This run uses the ASAP7 PDK with modified .lib files. The gates' delay, capacitance and power values were changed, so the results differ from those of the original ASAP7. The other PDK files (.lef, .gds, wire RC) are unchanged.

--- config.mk ---
export PLATFORM = asap7
export DESIGN_NAME = mem_port_arbiter
export DESIGN_NICKNAME = d
export VERILOG_FILES = /design/src/rtl/mem_port_arbiter.sv
export SDC_FILE = /design/constraint.sdc
export NUM_CORES = 1
export LEC_CHECK = 0
export BUFFER_PORTS_ARGS = -buffer_cell BUFx2_ASAP7_75t_R
export CORE_MARGIN = 1
export CORE_UTILIZATION = 50
export CORNER = TC
export CTS_CLUSTER_SIZE = 25
export DETAILED_ROUTE_END_ITERATION = 6
export PLACE_DENSITY_LB_ADDON = 0.05
export SETUP_SLACK_MARGIN = 40.0
export SYNTH_ARGS = -nofsm -noshare
export SYNTH_HDL_FRONTEND = slang
export SYNTH_SLANG_ARGS = --single-unit
export TC_NLDM_LIB_FILES = /design/modified/asap7sc7p5t_AO_RVT_TT_nldm_211120.lib /design/modified/asap7sc7p5t_INVBUF_RVT_TT_nldm_220122.lib /design/modified/asap7sc7p5t_OA_RVT_TT_nldm_211120.lib /design/modified/asap7sc7p5t_SIMPLE_RVT_TT_nldm_211120.lib /design/modified/asap7sc7p5t_SEQ_RVT_TT_nldm_220123.lib
--- constraint.sdc ---
# times in ps, capacitances in fF
create_clock -name clk -period 290 [get_ports clk]
set_input_delay 29 -clock clk [delete_from_list [all_inputs] [get_ports clk]]
set_output_delay 29 -clock clk [all_outputs]
set_load 5 [all_outputs]
--- src/rtl/mem_port_arbiter.sv ---
// Two-requester round-robin arbiter in front of a single-port data memory.
// Stores complete in the accept cycle; loads hold the port for one response cycle.
module mem_port_arbiter #(
  parameter int ADDR_W = 64,
  parameter int DATA_W = 64,
  parameter int CNT_W  = 16
) (
  input  logic              clk,
  input  logic              rst,
  input  logic              req_valid_0,
  input  logic              req_valid_1,
  input  logic              req_write_0,
  input  logic              req_write_1,
  input  logic [ADDR_W-1:0] req_addr_0,
  input  logic [ADDR_W-1:0] req_addr_1,
  input  logic [DATA_W-1:0] req_wdata_0,
  input  logic [DATA_W-1:0] req_wdata_1,
  output logic              req_ready_0,
  output logic              req_ready_1,
  output logic              rsp_valid_0,
  output logic              rsp_valid_1,
  output logic [DATA_W-1:0] rsp_rdata_0,
  output logic [DATA_W-1:0] rsp_rdata_1,
  output logic              mem_read,
  output logic              mem_write,
  output logic [ADDR_W-1:0] mem_addr,
  output logic [DATA_W-1:0] mem_wdata,
  input  logic [DATA_W-1:0] mem_rdata,
  output logic [CNT_W-1:0]  conflict_cnt
);

  typedef enum logic {S_IDLE, S_RD_WAIT} state_t;

  state_t            r_state;
  state_t            w_next_state;
  logic              r_last_grant;
  logic              r_rsp_id;
  logic [ADDR_W-1:0] r_mem_addr;
  logic [DATA_W-1:0] r_mem_wdata;
  logic [DATA_W-1:0] r_rdata_0;
  logic [DATA_W-1:0] r_rdata_1;
  logic [CNT_W-1:0]  r_cnt;

  logic              w_idle;
  logic              w_conflict;
  logic              w_accept;
  logic              w_winner;
  logic              w_win_write;
  logic [ADDR_W-1:0] w_win_addr;
  logic [DATA_W-1:0] w_win_wdata;

  // Gating with rst keeps every ready/strobe low while reset is held.
  assign w_idle      = (r_state == S_IDLE) && rst;
  assign w_conflict  = w_idle && req_valid_0 && req_valid_1;
  assign w_accept    = w_idle && (req_valid_0 || req_valid_1);
  assign w_winner    = w_conflict ? ~r_last_grant : req_valid_1;
  assign w_win_write = w_winner ? req_write_1 : req_write_0;
  assign w_win_addr  = w_winner ? req_addr_1  : req_addr_0;
  assign w_win_wdata = w_winner ? req_wdata_1 : req_wdata_0;

  assign conflict_cnt = r_cnt;

  always_comb begin
    // NOTE: every output gets a default first so no path through the case infers a latch.
    w_next_state = r_state;
    req_ready_0  = 1'b0;
    req_ready_1  = 1'b0;
    mem_read     = 1'b0;
    mem_write    = 1'b0;
    mem_addr     = r_mem_addr;
    mem_wdata    = r_mem_wdata;
    rsp_valid_0  = 1'b0;
    rsp_valid_1  = 1'b0;
    rsp_rdata_0  = r_rdata_0;
    rsp_rdata_1  = r_rdata_1;
    case (r_state)
      S_IDLE: begin
        if (w_accept) begin
          req_ready_0 = ~w_winner;
          req_ready_1 = w_winner;
          mem_write   = w_win_write;
          mem_read    = ~w_win_write;
          mem_addr    = w_win_addr;
          mem_wdata   = w_win_wdata;
          if (!w_win_write) w_next_state = S_RD_WAIT;
        end
      end
      S_RD_WAIT: begin
        w_next_state = S_IDLE;
        if (r_rsp_id) begin
          rsp_valid_1 = 1'b1;
          rsp_rdata_1 = mem_rdata;
        end else begin
          rsp_valid_0 = 1'b1;
          rsp_rdata_0 = mem_rdata;
        end
      end
      default: w_next_state = S_IDLE;
    endcase
  end

  always_ff @(posedge clk or negedge rst) begin
    if (!rst) begin
      r_state      <= S_IDLE;
      r_last_grant <= 1'b1;
      r_rsp_id     <= 1'b0;
      r_mem_addr   <= '0;
      r_mem_wdata  <= '0;
      r_rdata_0    <= '0;
      r_rdata_1    <= '0;
      r_cnt        <= '0;
    end else begin
      // NOTE: sequential state uses non-blocking assignments so every register samples pre-edge values.
      r_state <= w_next_state;
      if (w_accept) begin
        r_last_grant <= w_winner;
        r_rsp_id     <= w_winner;
        r_mem_addr   <= w_win_addr;
        r_mem_wdata  <= w_win_wdata;
      end
      if (r_state == S_RD_WAIT) begin
        if (r_rsp_id) r_rdata_1 <= mem_rdata;
        else          r_rdata_0 <= mem_rdata;
      end
      if (w_conflict && (r_cnt != {CNT_W{1'b1}})) r_cnt <= r_cnt + CNT_W'(1);
    end
  end

endmodule

--- asap7_excerpts/config.mk ---
# Some lines of asap7/config.mk
# The design's config.mk overrides what is set with ?=.
export DONT_USE_CELLS          = *x1p*_ASAP7* *xp*_ASAP7*
export DONT_USE_CELLS          += SDF* ICG*
export IO_PLACER_H             ?= M4
export IO_PLACER_V             ?= M5
export MIN_ROUTING_LAYER       ?= M2
export MIN_CLK_ROUTING_LAYER   ?= M4
export MAX_ROUTING_LAYER       ?= M7
--- asap7_excerpts/tech.lef ---
# Some lines of asap7/lef/asap7_tech_1x_201209.lef
LAYER M2
  TYPE ROUTING ;
  DIRECTION HORIZONTAL ;
  WIDTH 0.018 ;
  PITCH 0.045 0.036 ;
END M2
LAYER M3
  TYPE ROUTING ;
  DIRECTION VERTICAL ;
  PITCH 0.036 ;
  WIDTH 0.018 ;
END M3
LAYER M4
  TYPE ROUTING ;
  DIRECTION HORIZONTAL ;
  PITCH 0.048 ;
  WIDTH 0.024 ;
END M4
LAYER M5
  TYPE ROUTING ;
  DIRECTION VERTICAL ;
  PITCH 0.048 ;
  WIDTH 0.024 ;
END M5
LAYER M6
  TYPE ROUTING ;
  DIRECTION HORIZONTAL ;
  PITCH 0.064 ;
  WIDTH 0.032 ;
END M6
LAYER M7
  TYPE ROUTING ;
  DIRECTION VERTICAL ;
  PITCH 0.064 ;
  WIDTH 0.032 ;
  TYPE ROUTING ;
  DIRECTION VERTICAL ;
END M7
# Some lines of asap7/lef/asap7sc7p5t_28_R_1x_220121a.lef
SITE asap7sc7p5t
  CLASS CORE ;
  SIZE 0.054 BY 0.270 ;
END asap7sc7p5t
--- asap7_excerpts/setRC.tcl ---
# Some lines of asap7/setRC.tcl
# kohm/um and fF/um, for estimates until the routed wires are extracted.
set_layer_rc -layer M2 -resistance 4.62311E-02 -capacitance 1.84542E-01
set_layer_rc -layer M3 -resistance 3.63251E-02 -capacitance 1.53955E-01
set_layer_rc -layer M4 -resistance 2.03083E-02 -capacitance 1.89434E-01
set_layer_rc -layer M5 -resistance 1.93005E-02 -capacitance 1.71593E-01
set_layer_rc -layer M6 -resistance 1.18619E-02 -capacitance 1.76146E-01
set_layer_rc -layer M7 -resistance 1.25311E-02 -capacitance 1.47030E-01
set_wire_rc -signal -resistance 3.23151E-02 -capacitance 1.73323E-01
set_wire_rc -clock -resistance 5.13971E-02 -capacitance 1.44549E-01
--- asap7_excerpts/modified/cells.lib ---
/* modified .lib (not the original values) */
/* Excerpt of the modified library that the flow read. It holds, for a selection of cell families,
   the type with the most instances after synthesis of the first run. It also covers part of the
   worst setup path after layout of the first run. Delay tables are given for some arcs of that
   path, cut to the rows and columns near its slews and loads. Of an arc's conditions, only those
   that set its delay on the path are kept. The other tables are samples, cut to their first index
   points. All files have the units and conditions of the first. Other cells, attributes and tables
   are omitted. */
/* /design/modified/asap7sc7p5t_AO_RVT_TT_nldm_211120.lib (modified) */
library (asap7sc7p5t_AO_RVT_TT_nldm_211120) {
  delay_model : table_lookup;
  capacitive_load_unit (1,ff);
  leakage_power_unit : "1pW";
  time_unit : "1ps";
  voltage_unit : "1V";
  nom_voltage : 0.7;
  lu_table_template (delay_template_7x7_x1) {
    variable_1 : input_net_transition;
    variable_2 : total_output_net_capacitance;
  }
  power_lut_template (power_template_7x7_x1) {
    variable_1 : input_transition_time;
    variable_2 : total_output_net_capacitance;
  }
  cell (AO21x1_ASAP7_75t_R) {
    area : 0.08748;
    leakage_power () {
      value : 76.4398;
    }
    pin (Y) {
      direction : output;
      function : "(A1 * A2) + (B)";
      timing () {
        related_pin : "A2";
        timing_sense : positive_unate;
        timing_type : combinational;
        cell_fall (delay_template_7x7_x1) {
          index_1 ("10, 20");
          index_2 ("1.44, 2.88, 5.76");
          values ( \
            "24.2746, 29.6057, 39.6446", \
            "27.4044, 32.8306, 42.8868" \
          );
        }
      }
      internal_power () {
        related_pin : "B";
        when : "(!A1 * !A2)";
        rise_power (power_template_7x7_x1) {
          index_1 ("5, 10, 20");
          index_2 ("0.72, 1.44");
          values ( \
            "0.101072, 0.105126", \
            "0.096912, 0.100737", \
            "0.092836, 0.0960597" \
          );
        }
      }
    }
    pin (A1) {
      direction : input;
      capacitance : 0.67835;
    }
    pin (A2) {
      direction : input;
      capacitance : 0.695424;
    }
    pin (B) {
      direction : input;
      capacitance : 0.696299;
    }
  }
  cell (AOI21x1_ASAP7_75t_R) {
    area : 0.11664;
    pin (Y) {
      direction : output;
      function : "(!A1 * !B) + (!A2 * !B)";
      timing () {
        related_pin : "A1";
        timing_sense : negative_unate;
        timing_type : combinational;
        cell_fall (delay_template_7x7_x1) {
          index_1 ("10, 20");
          index_2 ("0.72, 1.44, 2.88");
          values ( \
            "9.97843, 12.1465, 16.4918", \
            "12.7988, 15.4714, 19.9894" \
          );
        }
      }
    }
    pin (A1) {
      direction : input;
      capacitance : 1.35727;
    }
    pin (A2) {
      direction : input;
      capacitance : 1.17521;
    }
    pin (B) {
      direction : input;
      capacitance : 1.38393;
    }
  }
}
/* /design/modified/asap7sc7p5t_INVBUF_RVT_TT_nldm_220122.lib (modified) */
library (asap7sc7p5t_INVBUF_RVT_TT_nldm_211120) {
  lu_table_template (delay_template_7x7_x1) {
    variable_1 : input_net_transition;
    variable_2 : total_output_net_capacitance;
  }
  cell (BUFx2_ASAP7_75t_R) {
    area : 0.0729;
    leakage_power () {
      value : 102.319;
    }
    pin (Y) {
      direction : output;
      function : "A";
    }
    pin (A) {
      direction : input;
      capacitance : 0.566336;
    }
  }
  cell (BUFx6f_ASAP7_75t_R) {
    area : 0.1458;
    pin (Y) {
      direction : output;
      function : "A";
      timing () {
        related_pin : "A";
        timing_sense : positive_unate;
        timing_type : combinational;
        cell_fall (delay_template_7x7_x1) {
          index_1 ("5, 10, 20, 40");
          index_2 ("2.88, 5.76, 11.52, 23.04, 46.08, 92.16");
          values ( \
            "14.4288, 16.4749, 19.8963, 26.0035, 37.677, 60.702", \
            "16.0941, 18.1419, 21.5703, 27.6868, 39.357, 62.3973", \
            "19.347, 21.3658, 24.7945, 30.8965, 42.5496, 65.5455", \
            "24.8191, 26.9381, 30.4859, 36.638, 48.2757, 71.3871" \
          );
        }
      }
    }
    pin (A) {
      direction : input;
      capacitance : 1.27504;
    }
  }
  cell (INVx1_ASAP7_75t_R) {
    area : 0.04374;
    leakage_power () {
      value : 27.6258;
    }
    pin (Y) {
      direction : output;
      function : "!A";
      timing () {
        related_pin : "A";
        timing_sense : negative_unate;
        timing_type : combinational;
        cell_rise (delay_template_7x7_x1) {
          index_1 ("5, 10, 20");
          index_2 ("0.72, 1.44, 2.88");
          values ( \
            "4.07522, 5.80634, 9.18954", \
            "5.13262, 6.85338, 10.2146", \
            "6.83999, 9.00847, 12.4871" \
          );
        }
      }
    }
    pin (A) {
      direction : input;
      capacitance : 0.750113;
    }
  }
}
/* /design/modified/asap7sc7p5t_OA_RVT_TT_nldm_211120.lib (modified) */
library (asap7sc7p5t_OA_RVT_TT_nldm_211120) {
  lu_table_template (delay_template_7x7_x1) {
    variable_1 : input_net_transition;
    variable_2 : total_output_net_capacitance;
  }
  power_lut_template (power_template_7x7_x1) {
    variable_1 : input_transition_time;
    variable_2 : total_output_net_capacitance;
  }
  cell (OA21x2_ASAP7_75t_R) {
    area : 0.10206;
    leakage_power () {
      value : 120.919;
    }
    pin (Y) {
      direction : output;
      function : "(A1 * B) + (A2 * B)";
      timing () {
        related_pin : "B";
        timing_sense : positive_unate;
        timing_type : combinational;
        when : "(A1 * !A2)";
        cell_fall (delay_template_7x7_x1) {
          index_1 ("10, 20");
          index_2 ("1.44, 2.88");
          values ( \
            "14.781, 17.1391", \
            "17.6229, 19.981" \
          );
        }
      }
      internal_power () {
        related_pin : "B";
        when : "(!A1 * A2)";
        rise_power (power_template_7x7_x1) {
          index_1 ("5, 10");
          index_2 ("1.44, 2.88, 5.76");
          values ( \
            "0.0995466, 0.104357, 0.109238", \
            "0.0974243, 0.10209, 0.107095" \
          );
        }
      }
    }
    pin (A1) {
      direction : input;
      capacitance : 0.665621;
    }
    pin (A2) {
      direction : input;
      capacitance : 0.701869;
    }
    pin (B) {
      direction : input;
      capacitance : 0.687185;
    }
  }
}
/* /design/modified/asap7sc7p5t_SIMPLE_RVT_TT_nldm_211120.lib (modified) */
library (asap7sc7p5t_SIMPLE_RVT_TT_nldm_211120) {
  lu_table_template (delay_template_7x7_x1) {
    variable_1 : input_net_transition;
    variable_2 : total_output_net_capacitance;
  }
  cell (AND2x2_ASAP7_75t_R) {
    area : 0.08748;
    leakage_power () {
      value : 95.863;
    }
    pin (Y) {
      direction : output;
      function : "(A * B)";
    }
    pin (A) {
      direction : input;
      capacitance : 0.512326;
    }
    pin (B) {
      direction : input;
      capacitance : 0.557901;
    }
  }
  cell (AND3x2_ASAP7_75t_R) {
    area : 0.10206;
    pin (Y) {
      direction : output;
      function : "(A * B * C)";
      timing () {
        related_pin : "A";
        timing_sense : positive_unate;
        timing_type : combinational;
        cell_rise (delay_template_7x7_x1) {
          index_1 ("20, 40, 80");
          index_2 ("1.44, 2.88");
          values ( \
            "17.7104, 20.11", \
            "20.9572, 23.3611", \
            "25.7573, 28.233" \
          );
        }
      }
    }
    pin (A) {
      direction : input;
      capacitance : 0.625885;
    }
    pin (B) {
      direction : input;
      capacitance : 0.583853;
    }
    pin (C) {
      direction : input;
      capacitance : 0.619161;
    }
  }
  cell (NAND2x1_ASAP7_75t_R) {
    area : 0.08748;
    leakage_power () {
      value : 68.4266;
    }
    pin (Y) {
      direction : output;
      function : "(!A) + (!B)";
      timing () {
        related_pin : "A";
        timing_sense : negative_unate;
        timing_type : combinational;
        cell_rise (delay_template_7x7_x1) {
          index_1 ("5, 10, 20");
          index_2 ("0.72, 1.44");
          values ( \
            "6.4338, 8.27161", \
            "7.49735, 9.39548", \
            "9.76543, 11.6278" \
          );
        }
      }
    }
    pin (A) {
      direction : input;
      capacitance : 0.980281;
    }
    pin (B) {
      direction : input;
      capacitance : 0.980428;
    }
  }
  cell (NOR2x1_ASAP7_75t_R) {
    area : 0.08748;
    leakage_power () {
      value : 50.8789;
    }
    pin (Y) {
      direction : output;
      function : "(!A * !B)";
      timing () {
        related_pin : "A";
        timing_sense : negative_unate;
        timing_type : combinational;
        cell_rise (delay_template_7x7_x1) {
          index_1 ("5, 10, 20");
          index_2 ("0.72, 1.44");
          values ( \
            "8.73638, 11.3774", \
            "10.1517, 12.8136", \
            "12.3989, 15.3609" \
          );
        }
      }
    }
    pin (A) {
      direction : input;
      capacitance : 1.20163;
    }
    pin (B) {
      direction : input;
      capacitance : 1.22062;
    }
  }
  cell (OR4x1_ASAP7_75t_R) {
    area : 0.10206;
    leakage_power () {
      value : 84.3856;
    }
    pin (Y) {
      direction : output;
      function : "(A) + (B) + (C) + (D)";
      timing () {
        related_pin : "A";
        timing_sense : positive_unate;
        timing_type : combinational;
        cell_rise (delay_template_7x7_x1) {
          index_1 ("5, 10");
          index_2 ("0.72, 1.44");
          values ( \
            "10.5273, 12.9185", \
            "11.8493, 14.2292" \
          );
        }
      }
    }
    pin (A) {
      direction : input;
      capacitance : 0.751181;
    }
    pin (B) {
      direction : input;
      capacitance : 0.695337;
    }
    pin (C) {
      direction : input;
      capacitance : 0.690199;
    }
    pin (D) {
      direction : input;
      capacitance : 0.714712;
    }
  }
  cell (TIEHIx1_ASAP7_75t_R) {
    area : 0.04374;
    leakage_power () {
      value : 0.587478;
    }
    pin (H) {
      direction : output;
      function : "1";
    }
  }
  cell (XNOR2x2_ASAP7_75t_R) {
    area : 0.16038;
    leakage_power () {
      value : 257.825;
    }
    pin (Y) {
      direction : output;
      function : "(A * B) + (!A * !B)";
      timing () {
        related_pin : "A";
        timing_sense : positive_unate;
        timing_type : combinational;
        when : "B";
        cell_rise (delay_template_7x7_x1) {
          index_1 ("5, 10, 20");
          index_2 ("1.44, 2.88, 5.76");
          values ( \
            "22.1207, 25.8538, 32.2649", \
            "23.287, 27.0197, 33.432", \
            "25.5579, 29.2783, 35.6667" \
          );
        }
      }
    }
    pin (A) {
      direction : input;
      capacitance : 0.914296;
    }
    pin (B) {
      direction : input;
      capacitance : 0.883927;
    }
  }
}
/* /design/modified/asap7sc7p5t_SEQ_RVT_TT_nldm_220123.lib (modified) */
library (asap7sc7p5t_SEQ_RVT_TT_nldm_220123) {
  lu_table_template (delay_template_7x7) {
    variable_1 : input_net_transition;
    variable_2 : total_output_net_capacitance;
  }
  power_lut_template (passive_power_template_7x1) {
    variable_1 : input_transition_time;
  }
  cell (DFFASRHQNx1_ASAP7_75t_R) {
    area : 0.37908;
    leakage_power () {
      value : 201.988;
    }
    pin (QN) {
      direction : output;
      function : "IQN";
      timing () {
        related_pin : "CLK";
        timing_sense : non_unate;
        timing_type : rising_edge;
        cell_rise (delay_template_7x7) {
          index_1 ("10, 20, 40");
          index_2 ("1.44, 2.88, 5.76");
          values ( \
            "47.7204, 54.7189, 66.2875", \
            "50.486, 57.477, 69.0415", \
            "55.0478, 62.0478, 73.6156" \
          );
        }
      }
    }
    pin (CLK) {
      direction : input;
      capacitance : 0.569366;
      internal_power () {
        when : "(!D * !RESETN * !SETN * !QN)";
        rise_power (passive_power_template_7x1) {
          index_1 ("5, 10");
          values ( \
            "0.272354, 0.26939" \
          );
        }
      }
    }
    pin (D) {
      direction : input;
      capacitance : 0.690865;
    }
    pin (RESETN) {
      direction : input;
      capacitance : 0.909942;
    }
    pin (SETN) {
      direction : input;
      capacitance : 1.32772;
    }
    ff (IQN,IQNN) {
      clear : "!SETN";
      clocked_on : "CLK";
      next_state : "!D";
      preset : "!RESETN";
    }
  }
}
(results with the modified .lib)
### Cells and area after synthesis of the first run, for the excerpt's cell types

Instances and area:

| library cell | number | area of all instances (um^2) |
|---|---|---|
| DFFASRHQNx1 | 275 | 104.247 |
| AO21x1 | 259 | 22.657 |
| OA21x2 | 258 | 26.331 |
| INVx1 | 151 | 6.605 |
| NAND2x1 | 131 | 11.460 |
| BUFx2 | 84 | 6.124 |
| XNOR2x2 | 8 | 1.283 |
| OR4x1 | 7 | 0.714 |
| AND2x2 | 6 | 0.525 |
| NOR2x1 | 4 | 0.350 |
| AOI21x1 | 2 | 0.233 |
| TIEHIx1 | 1 | 0.044 |
| other types (10) | 23 | 2.595 |
| total | 1,209 | 183.169 |

### Worst setup path after layout of the first run, arc by arc

Loads are pin plus wire capacitance. Wire resistance can move a delay away from a plain table lookup.

| launch | value |
|---|---|
| kind | register to output |
| launch clock arrival | 89.5 ps |

Arcs:

| library cell | pins | transitions | input wire delay (ps) | input transition (ps) | fanout | load (fF) | arc delay (ps) |
|---|---|---|---|---|---|---|---|
| DFFASRHQNx1 | CLK->QN | rise->rise | 0.0 | 16.3 | 3 | 2.61 | 55.0 |
| AND3x2 | A->Y | rise->rise | 0.3 | 30.8 | 2 | 2.49 | 21.1 |
| AOI21x1 | A1->Y | rise->fall | 0.3 | 11.2 | 2 | 2.74 | 16.4 |
| BUFx6f | A->Y | fall->fall | 0.2 | 24.9 | 9 | 23.12 | 28.9 |
| BUFx12f | A->Y | fall->fall | 6.3 | 36.9 | 12 | 12.57 | 25.3 |
| AO21x1 | A2->Y | fall->fall | 4.2 | 18.8 | 1 | 1.67 | 27.8 |
| AO21x1 | B->Y | fall->fall | 0.2 | 17.1 | 1 | 1.59 | 28.5 |
| OA21x2 | B->Y | fall->fall | 0.2 | 17.1 | 2 | 2.29 | 18.1 |
| BUFx6f | A->Y | fall->fall | 0.2 | 14.1 | 1 | 5.41 | 18.9 |

| at the end point | value |
|---|---|
| arrival time | 342.0 ps |
| data required time | 261.0 ps |
| path slack | -81.0 ps |

(results with the modified .lib)
==> run summary, run 1 <==
largest stage delay on the critical path - 55 ps
placed cells - 2183
Seq pwr share - 29.8%
CTS tree - built
status - finished, violations left
Yosys cell types - 22
Die Y - 21.1 um
final wirelength - 10.2 mm
Crit path max-delay family - compound AO/OA/AOI/OAI gates
CTS Sinks - 275
Synth Warn # - 1
required time of the critical path - 261 ps
Final Hold Fails - 0
Max Freq - 2.70 GHz
Seq/Total Area, Yosys - 56.9%
switching power total - 2370 uW
Nets - 3200
later-pin clock latency in the skew report - 90 ps
vias in the first global route - 17600
total CTS buffers - 36
Synth Register Bits - 275
Synth top area share - 56.9%
global-route wire length before repair - 10.0 mm
fin crit period - 371 ps
Clock transition at path regs - 16 ps
Via-to-Cell Ratio - 7.70
num ports - 604
Power Total - 5860 uW
Worst Max-Slew Pin Slew - 265 ps
clock share of power - 17.4%
Post-Syn Area - 183 um2
antenna viol nets, final - 0
ANT cells - 0
final slew viol count - 0
filler cell count - 503
skew final - 6.11 ps
Max FO, Critical Path - 12
slowest library cell on the worst path - DFFASRHQNx1
Finished Layout Cells - 3038
dominant cell type by area after synthesis - DFFASRHQNx1
Post-Synthesis Cells - 1209
final critical-path share of the clock period - 128%
CP Class - register to primary output
power per cell area - 16800 nW/um2
Starting Density - 50.8%
Final Setup Violations - 262
unrepaired setup endpoints after global routing - true
Initial DRC Count - 682
cell chain of the critical path - AND3x2 > AOI21x1 > BUFx6f > BUFx12f > AO21x1 > AO21x1 > OA21x2 > BUFx6f
buffers plus inverters on the worst setup path - 3
htree depth - 2
largest net degree at the start of global routing - 116
Die W - 21.1 um
area delta synth->final - 90.5%
crit start category - register
FP Rows - 70
Pleak - 0.231 uW
global route overflow - 0
Arrival @ worst endpoint - 342 ps
synth top area cells - DFFASRHQNx1 57%, OA21x2 14%, AO21x1 12%
Clock Root Buffer - BUFx4
final weighted congestion in routability-driven placement - 0.625
CTS Buffer Depth - 3
worst hold-check path type - input port to register
Net Sw Frac - 40.4%
failing checks - negative setup slack
Slew HR - 17.2%
Total GRT Usage - 17.8%
post-layout worst setup margin - -81.0 ps
MaxCap Viol Count - 0
peak supply drop - 0.00674 V
share of cells above drive strength 1 - 65.0%
Gate power share - 52.8%
internal power - 3490 uW
input/output buffers - 603
average cell area after synthesis - 0.152 um2
Final HPWL DP - 4.32 mm
Core Area - 360 um2
die footprint - 447 um2
Routed wire per std cell - 3.35 um
Residual DRC - 0
via count - 23400
crit end category - primary output
DR pass1 iterations - 4
-- cells in the mapped netlist, drive strengths merged --
cell type / number
DFFASRHQN: 275
AO21: 259
OA21: 258
INV: 151
NAND2: 131
BUF: 85
XNOR2: 11
OR4: 9
AND2: 6
OR3: 6
OAI21: 5
NOR2: 4
AOI21: 2
OR2: 2
AND3: 1
AND4: 1
NOR3: 1
OR5: 1
TIEHI: 1
-- path summary, 6_finish.rpt --
kind | start | to | slack [ps] | cells past startpoint
setup / recovery | r_state | mem_addr[24] | -81 | 8
setup reg to reg | r_state | r_rdata_0[25] | 22 | 11
max in group asynchronous | rst | r_last_grant | 90 | 5
hold / removal | req_wdata_1[43] | r_mem_wdata[43] | 3 | 4
min in group asynchronous | rst | r_mem_wdata[19] | 17 | 4
hold reg to reg | r_rdata_0[60] | r_rdata_0[60] | 53 | 2
-- per-stage QoR --
stage / setup slack (ps) / area, um2 / util [%] / hold slack (ps) / setup TNS (ps)
6_report: -81.0 / 349 / 96.9 / 3.34 / -16002
5_1_grt: -83.8 / 349 / 96.9 / 1.75 / -17204
4_1_cts: -66.3 / 300 / 83.3 / -24.2 / -11532
3_5_place_dp: 12.5 / 242 / 67.3 / 51.4 / 0
3_3_place_gp: 14.7 / 242 / 67.3 / 50.8 / 0
2_1_floorplan: 30.1 / 195 / - / 7.13 / 0
-- tightest hold or removal path: stages --
cell    delay, ps
BUFx2          14
AO21x1         25
AO21x1         21
OA21x2         15
-- state kept, by name, summed over array words and instances (netlist names) --
signal / count
r_rdata_1: 64
r_mem_addr: 64
r_state: 1
r_rsp_id: 1
r_mem_wdata: 64
conflict_cnt: 16
r_rdata_0: 64
r_last_grant: 1
-- routing by layer --
metal	GRT usage, %	wire length, um	vias to the layer above
M6	0	14	2
M4	10.3	2220	729
M3	34.5	4770	3921
M5	8.00	863	26
M7	0	2	-
M2	35.7	2310	11700
M1	-	-	7017
-- final cells by class --
cell class              instances  area [um2]  share of cell area (%)
repair buffers               1438         141                    40.4
flip-flops and latches        275         104                    29.9
multi-input cells             697        72.4                    20.7
tie cells                     275        12.0                    3.45
clock buffers                  59        8.49                    2.43
inverters                     151        6.63                    1.90
well taps                     140        4.08                    1.17
clock inverters                 3       0.204                  0.0585
-- power groups by stage --
stage	clock (uW)	combinational (uW)	sequential, uW
detailed placement	0	1850	1670
CTS	968	2290	1650
global placement	0	1840	1660
floorplan	0	1250	1660
finish	1020	3090	1740
global route	1030	3130	1750
-- placed cells by master (no fill, tap or decap), types with 26 or more instances in the layout --
cell         instances
INVx1              149
DFFASRHQNx1        275
BUFx2              973
BUFx3              119
TIEHIx1            275
OA21x2             258
BUFx6f             256
BUFx12f             68
NAND2x2            105
AO21x1             258
NAND2x1             26
BUFx8               33
-- logic make-up after synthesis --
group | share of synthesized area (%)
AND/OR/NAND/NOR | 7.89
other | 0.0239
buffers and inverters | 7.00
XOR/XNOR | 0.987
flip-flops | 56.9
AO/OA/AOI/OAI | 27.2
-- timing repair --
action	in CTS	in global routing
setup buffers	30	85
resized for setup	355	678
endpoints found under the setup margin	265	291
cloned	21	44
hold buffers	461	152
pin swaps	12	27
hold endpoints to repair	317	62
No activity file was read; power rests on OpenSTA's default activity.
==> run 2, diff against run 1 <==
--- a/config.mk
+++ b/config.mk
@@ -6,8 +6,11 @@
 export NUM_CORES = 1
 export LEC_CHECK = 0
 export BUFFER_PORTS_ARGS = -buffer_cell BUFx2_ASAP7_75t_R
+export CELL_PAD_IN_SITES_DETAIL_PLACEMENT = 1
+export CELL_PAD_IN_SITES_GLOBAL_PLACEMENT = 1
+export CORE_ASPECT_RATIO = 1.2
 export CORE_MARGIN = 1
-export CORE_UTILIZATION = 50
+export CORE_UTILIZATION = 38
 export CORNER = TC
 export CTS_CLUSTER_SIZE = 25
 export DETAILED_ROUTE_END_ITERATION = 6
(results with the modified .lib)
==> run 2 against run 1 <==
The flow still finishes with violations (negative setup slack). First-iteration DRC count down 50%. Setup slack better by 16 ps. Combinational power down 18%. Cell area down 11%. Worst hold slack worse by 2.6 ps. Via count down 20%. Sequential cell count unchanged. Sequential share of layout area up 3.7 points. Critical path depth up 1. Power down 14%. Global-route usage down 2.7 points. Critical path type unchanged.
==> run summary, run 2 (synthesized netlist as in run 1, its figures left out) <==
status - finished, violations left (unchanged)
failing checks - negative setup slack (unchanged)
placed cells - 2221 (was 2183)
num ports - 604 (unchanged)
CTS Sinks - 275 (unchanged)
htree depth - 1 (was 2)
later-pin clock latency in the skew report - 79 ps (was 90 ps)
antenna viol nets, final - 0 (unchanged)
required time of the critical path - 261 ps (about the same)
Seq pwr share - 33.2% (was 29.8%)
Die W - 22.0 um (was 21.1 um)
Net Sw Frac - 40.6% (was 40.4%)
Pleak - 0.190 uW (was 0.231 uW)
skew final - 7.71 ps (was 6.11 ps)
global route overflow - 0 (unchanged)
placed inst area - 244 um2 (was 242 um2)
unrepaired setup endpoints after global routing - true (unchanged)
Residual DRC - 0 (unchanged)
Initial DRC Count - 343 (was 682)
final wirelength - 8.25 mm (was 10.2 mm)
Clock Root Buffer - BUFx8 (was BUFx4)
fin crit period - 355 ps (was 371 ps)
DR pass1 iterations - 3 (was 4)
global-route wire length before repair - 10.7 mm (was 10.0 mm)
Final Setup Violations - 261 (was 262)
final weighted congestion in routability-driven placement - 0.600 (was 0.625)
total CTS buffers - 17 (was 36)
die footprint - 574 um2 (was 447 um2)
Final Hold Fails - 0 (unchanged)
share of cells above drive strength 1 - 57.5% (was 65.0%)
Worst Max-Slew Pin Slew - 245 ps (was 265 ps)
Core Area - 475 um2 (was 360 um2)
CP Class - register to primary output (unchanged)
Slew HR - 23.5% (was 17.2%)
fin area - 311 um2 (was 349 um2)
Die Y - 26.1 um (was 21.1 um)
most frequent cells in the layout - 710 x BUFx2, 275 x DFFASRHQNx1, 275 x TIEHIx1, 258 x OA21x2, 258 x AO21x1 (was 973 x BUFx2, 275 x DFFASRHQNx1, 275 x TIEHIx1, 258 x OA21x2, 258 x AO21x1)
commonest non-fill, non-tap cell in the layout - BUFx2 (unchanged)
filler cell count - 3643 (was 503)
internal power - 3010 uW (was 3490 uW)
Nets - 2853 (was 3200)
final slew viol count - 0 (unchanged)
vias in the first global route - 17300 (was 17600)
peak supply drop - 0.00552 V (was 0.00674 V)
Starting Density - 38.6% (was 50.8%)
Power Total - 5060 uW (was 5860 uW)
power per cell area - 16300 nW/um2 (was 16800 nW/um2)
area occupied by multi-input gates - 68.9 um2 (was 72.4 um2)
input/output buffers - 603 (unchanged)
area delta synth->final - 69.8% (was 90.5%)
Via-to-Cell Ratio - 6.93 (was 7.70)
CTS Buffer Depth - 3 (unchanged)
crit end category - primary output (unchanged)
Clock transition at path regs - 21 ps (was 16 ps)
Max Freq - 2.82 GHz (was 2.70 GHz)
post-layout worst setup margin - -64.7 ps (was -81.0 ps)
Total GRT Usage - 15.1% (was 17.8%)
MaxCap Viol Count - 0 (unchanged)
via count - 18800 (was 23400)
Reg area - 104 um2 (unchanged)
switching power total - 2050 uW (was 2370 uW)
worst hold-check path type - input port to register (unchanged)
crit start category - register (unchanged)
Final HPWL DP - 4.80 mm (was 4.32 mm)
CTS tree - built (unchanged)
Arrival @ worst endpoint - 326 ps (was 342 ps)
Max FO, Critical Path - 8 (was 12)
FP Rows - 88 (was 70)
ANT cells - 0 (unchanged)
clock share of power - 16.7% (was 17.4%)
final critical-path share of the clock period - 122% (was 128%)
Finished Layout Cells - 2712 (was 3038)
Gate power share - 50.1% (was 52.8%)
Routed wire per std cell - 3.04 um (was 3.35 um)
largest net degree at the start of global routing - 86 (was 116)
[run 2: cell count changes in the layout (fill, tap and decap cells not counted), sizes merged]
cell and delta:
NAND2 +1, INV +3, OAI21 +1, BUF -368, CKINVDC +1
[run 2: cell type report]
class	count	area share, %
clock buffers	21	1.75
clock inverters	7	0.258
inverters	151	2.14
multi-input cells	699	22.2
flip-flops and latches	275	33.5
well taps	176	1.65
tie cells	275	3.87
repair buffers	1108	34.7
[run 2: power groups by stage]
stage               logic (uW)  registers [uW]  clock network, uW
finish                    2530            1680                848
global route              2610            1690                880
CTS                       2250            1660                851
detailed placement        1860            1670                  0
global placement          1850            1660                  0
floorplan                 1250            1660                  0
[run 2: repair_timing]
action / 4_1_cts / 5_1_grt
endpoints found under the hold margin: 297 / 14
gates cloned: 31 / 9
hold buffers: 318 / 10
setup endpoints to repair: 266 / 286
pin swaps: 10 / 20
setup buffers: 57 / 38
gates resized for setup: 402 / 345
[run 2: worst paths after layout]
kind / depth (start not counted) / slack (ps) / from / end
max: 9 / -65 / r_state / mem_wdata[53]
min: 4 / 0.7 / req_addr_0[42] / r_mem_addr[42]
max reg2reg: 10 / 25 / r_state / r_mem_wdata[22]
min reg2reg: 2 / 51 / r_rdata_0[58] / r_rdata_0[58]
max in group asynchronous: 4 / 132 / rst / r_rdata_0[52]
min in group asynchronous: 3 / 4 / rst / r_mem_addr[59]
[run 2: metrics by stage]
stage,setup TNS [ps],utilization [%],hold slack (ps),worst slack (ps)
5_1_grt,-12384,65.5,-1.37,-74.1
3_5_place_dp,0,51.4,51.6,15.7
4_1_cts,-10451,62.3,0.0739,-62.0
6_report,-10124,65.5,0.697,-64.7
3_3_place_gp,0,51.4,51.2,17.7
2_1_floorplan,0,-,7.13,30.1
[run 2: worst max-delay path, stage by stage, from the launching register on]
cell and delay, ps:
DFFASRHQNx1 52, AND3x2 20, AOI21x1 16, BUFx6f 21, BUFx6f 18, BUFx24 24
AO21x1 23, AO21x1 29, OA21x2 19, BUFx6f 18
[run 2: layer usage]
layer | wire, um | part of all wire (%) | track usage, % | up-vias
M3 | 3940 | 48 | 30.2 | 1825
M4 | 1360 | 17 | 8.97 | 341
M7 | 5 | 0.061 | 0.0784 | -
M1 | - | - | - | 6313
M6 | 0 | 0 | 0.0219 | 2
M2 | 2440 | 30 | 30.1 | 10300
M5 | 496 | 6.0 | 5.35 | 4
==> run 3, diff against run 2 <==
--- a/config.mk
+++ b/config.mk
@@ -14,7 +14,8 @@
 export CORNER = TC
 export CTS_CLUSTER_SIZE = 25
 export DETAILED_ROUTE_END_ITERATION = 6
-export PLACE_DENSITY_LB_ADDON = 0.05
+export PLACE_DENSITY_LB_ADDON = 0.1
+export RECOVER_POWER = 100
 export SETUP_SLACK_MARGIN = 40.0
 export SYNTH_ARGS = -nofsm -noshare
 export SYNTH_HDL_FRONTEND = slang
(results with the modified .lib)
==> run 3 against run 2 <==
The run ends with negative hold slack, max-capacitance violations, max-slew violations, negative setup slack unresolved. First-iteration DRC count increased by 22%. Cell area rose by 5.1%. Combinational power is 17% higher. Power is 9.3% higher. Non-clock buffer count grew 97. Via count up 5.7%. Worst hold slack lost 2.2 ps. Count of clock-buffer cells in the layout grew 3. Sequential share of layout area shrank 1.6 points. Global-route usage is 0.77 points higher.
==> run summary, run 3 (synthesized netlist as in run 1, its figures left out) <==
Starting Density - 38.6% (unchanged)
MaxCap Viol Count - 1 (was 0)
antenna viol nets, final - 0 (unchanged)
Die Y - 26.1 um (unchanged)
area delta synth->final - 78.5% (was 69.8%)
CTS Sinks - 275 (unchanged)
worst r2r src - r_state (unchanged)
CTS tree - built (unchanged)
Final Hold Fails - 1 (was 0)
CP Class - register to primary output (unchanged)
Final HPWL DP - 4.84 mm (was 4.80 mm)
CTS Buffer Depth - 3 (unchanged)
fin crit period - 364 ps (was 355 ps)
failing checks - negative hold slack, max-capacitance violations, max-slew violations, negative setup slack (was negative setup slack)
worst hold slack - -1.50 ps (was 0.697 ps)
Clock Root Buffer - BUFx8 (unchanged)
final slew viol count - 200 (was 0)
Place WS - 12.6 ps (was 15.7 ps)
M4 routed WL - 1.47 mm (was 1.36 mm)
input/output buffers - 603 (unchanged)
Nets - 2951 (was 2853)
Clock transition at path regs - 27 ps (was 21 ps)
FP Rows - 88 (unchanged)
post-layout worst setup margin - -74.4 ps (was -64.7 ps)
crit end category - primary output (unchanged)
r2r setup slk - 24 ps (was 25 ps)
Via-to-Cell Ratio - 7.07 (was 6.93)
cell chain of the critical path - AND3x1 > AOI21x1 > BUFx6f > BUFx12f > AO21x1 > AO21x1 > OA21x2 > BUFx6f (was AND3x2 > AOI21x1 > BUFx6f > BUFx6f > BUFx24 > AO21x1 > AO21x1 > OA21x2 > BUFx6f)
reg2reg end - r_rdata_1[13] (was r_mem_wdata[22])
final critical-path share of the clock period - 126% (was 122%)
r2r worst-path depth - 10 (unchanged)
final weighted congestion in routability-driven placement - 0.589 (was 0.600)
Worst Max-Slew Pin Slew - 458 ps (was 245 ps)
Hold Path Depth - 6 (was 4)
Residual DRC - 0 (unchanged)
final wirelength - 9.07 mm (was 8.25 mm)
global route overflow - 0 (unchanged)
Hold Path Origin - req_valid_0 (was req_addr_0[42])
final design utilization - 68.9% (was 65.5%)
most frequent cells in the layout - 707 x BUFx2, 275 x BUFx6f, 275 x DFFASRHQNx1, 275 x TIEHIx1 (was 710 x BUFx2, 275 x DFFASRHQNx1, 275 x TIEHIx1, 258 x OA21x2, 258 x AO21x1)
Pleak - 0.210 uW (was 0.190 uW)
unrepaired setup endpoints after global routing - true (unchanged)
Setup TNS - -12565 ps (was -10124 ps)
routed wl M3 - 4.41 mm (was 3.94 mm)
power per cell area - 16900 nW/um2 (was 16300 nW/um2)
die footprint - 574 um2 (unchanged)
Max FO, Critical Path - 29 (was 8)
Max Freq - 2.74 GHz (was 2.82 GHz)
Total GRT Usage - 15.9% (was 15.1%)
vias in the first global route - 17900 (was 17300)
worst hold-check path type - input port to register (unchanged)
via count - 19900 (was 18800)
total CTS buffers - 16 (was 17)
ANT cells - 0 (unchanged)
crit start category - register (unchanged)
Worst Hold Path EP - conflict_cnt[7] (was r_mem_addr[42])
status - finished, violations left (unchanged)
filler cell count - 3620 (was 3643)
length of routed wiring on M2 - 2.65 mm (was 2.44 mm)
Arrival @ worst endpoint - 335 ps (was 326 ps)
largest net degree at the start of global routing - 128 (was 86)
num ports - 604 (unchanged)
Die W - 22.0 um (unchanged)
largest stage delay on the critical path - 53 ps (was 52 ps)
later-pin clock latency in the skew report - 81 ps (was 79 ps)
Final Setup Violations - 262 (was 261)
Routed wire per std cell - 3.23 um (was 3.04 um)
Slew HR - -43.2% (was 23.5%)
htree depth - 1 (unchanged)
share of cells above drive strength 1 - 61.2% (was 57.5%)
Initial DRC Count - 418 (was 343)
DR pass1 iterations - 4 (was 3)
skew final - 9.98 ps (was 7.71 ps)
commonest non-fill, non-tap cell in the layout - BUFx2 (unchanged)
Core Area - 475 um2 (unchanged)
peak supply drop - 0.00590 V (was 0.00552 V)
global-route wire length before repair - 11.2 mm (was 10.7 mm)
required time of the critical path - 261 ps (about the same)
slowest library cell on the worst path - DFFASRHQNx1 (unchanged)
## run 3: changes by cell type in the layout (fill, tap and decap cells not counted), moves of 2 or more
cell     delta
BUFx6f     +72
NAND2x1    -56
NAND2x2    +56
BUFx3      +23
BUFx12f    +14
BUFx16f     -7
BUFx4       +6
BUFx2       -3
OR2x6       +3
BUFx10      -2
BUFx24      -2
INVx5       -2
## run 3: critical path, delay by kind of cell (launching register included)
family                 cells  cell delay, ps
DFF                        1              53
AOI/OAI and AO/OA          4             102
and+or+nand+nor            1              19
buffers and inverters      3              60
## run 3: per-stage QoR
stage	instances	instance area [um2]	hold slack (ps)	power [uW]
global placement	2226	244	51.2	3510
finish	2810	327	-1.50	5530
detailed placement	2226	244	51.5	3530
floorplan	1483	195	7.13	2910
CTS	2698	305	0.0178	4970
global route	2810	327	-2.74	5640
## run 3: where the power goes
part           switching, uW  internal [uW]  total (uW)
Combinational           1540           1420        2960
Sequential               220           1510        1730
Clock                    459            389         848
## run 3: how the worst max path moves through the flow
stage | start | to | slack (ps) | depth (start not counted)
after detailed placement | r_state | mem_wdata[42] | 13 | 8
final | r_state | mem_addr[47] | -74 | 8
after global placement | r_state | mem_wdata[42] | 14 | 8
after floorplan | conflict_cnt[0] | conflict_cnt[13] | 30 | 5
after global routing | r_state | mem_addr[47] | -80 | 8
after CTS | r_state | mem_wdata[42] | -63 | 9
## run 3: per-layer routing
metal / GRT usage, % / vias to the layer above
M7: 0 / -
M3: 32.5 / 2015
M6: 0 / 0
M4: 8.49 / 367
M1: - / 6509
M5: 5.37 / 6
M2: 31.9 / 11000
## run 3: final cells by class
cell class                 count  area, um2  share of cell area (%)
multi-input combinational    701       72.6                    22.2
tie                          275       12.0                    3.68
inverter                     151       6.66                    2.04
sequential                   275        104                    31.9
clock buffer                  24       5.73                    1.75
clock inverter                 3      0.204                  0.0624
tap                          176       5.13                    1.57
timing repair buffer        1205        120                    36.8
## run 3: what timing repair did
action	CTS	global route
gates cloned	30	14
setup buffers	67	86
pin swaps	33	35
gates resized for setup	698	329
endpoints found under the setup margin	265	287
hold buffers	348	12
hold endpoints to repair	271	12
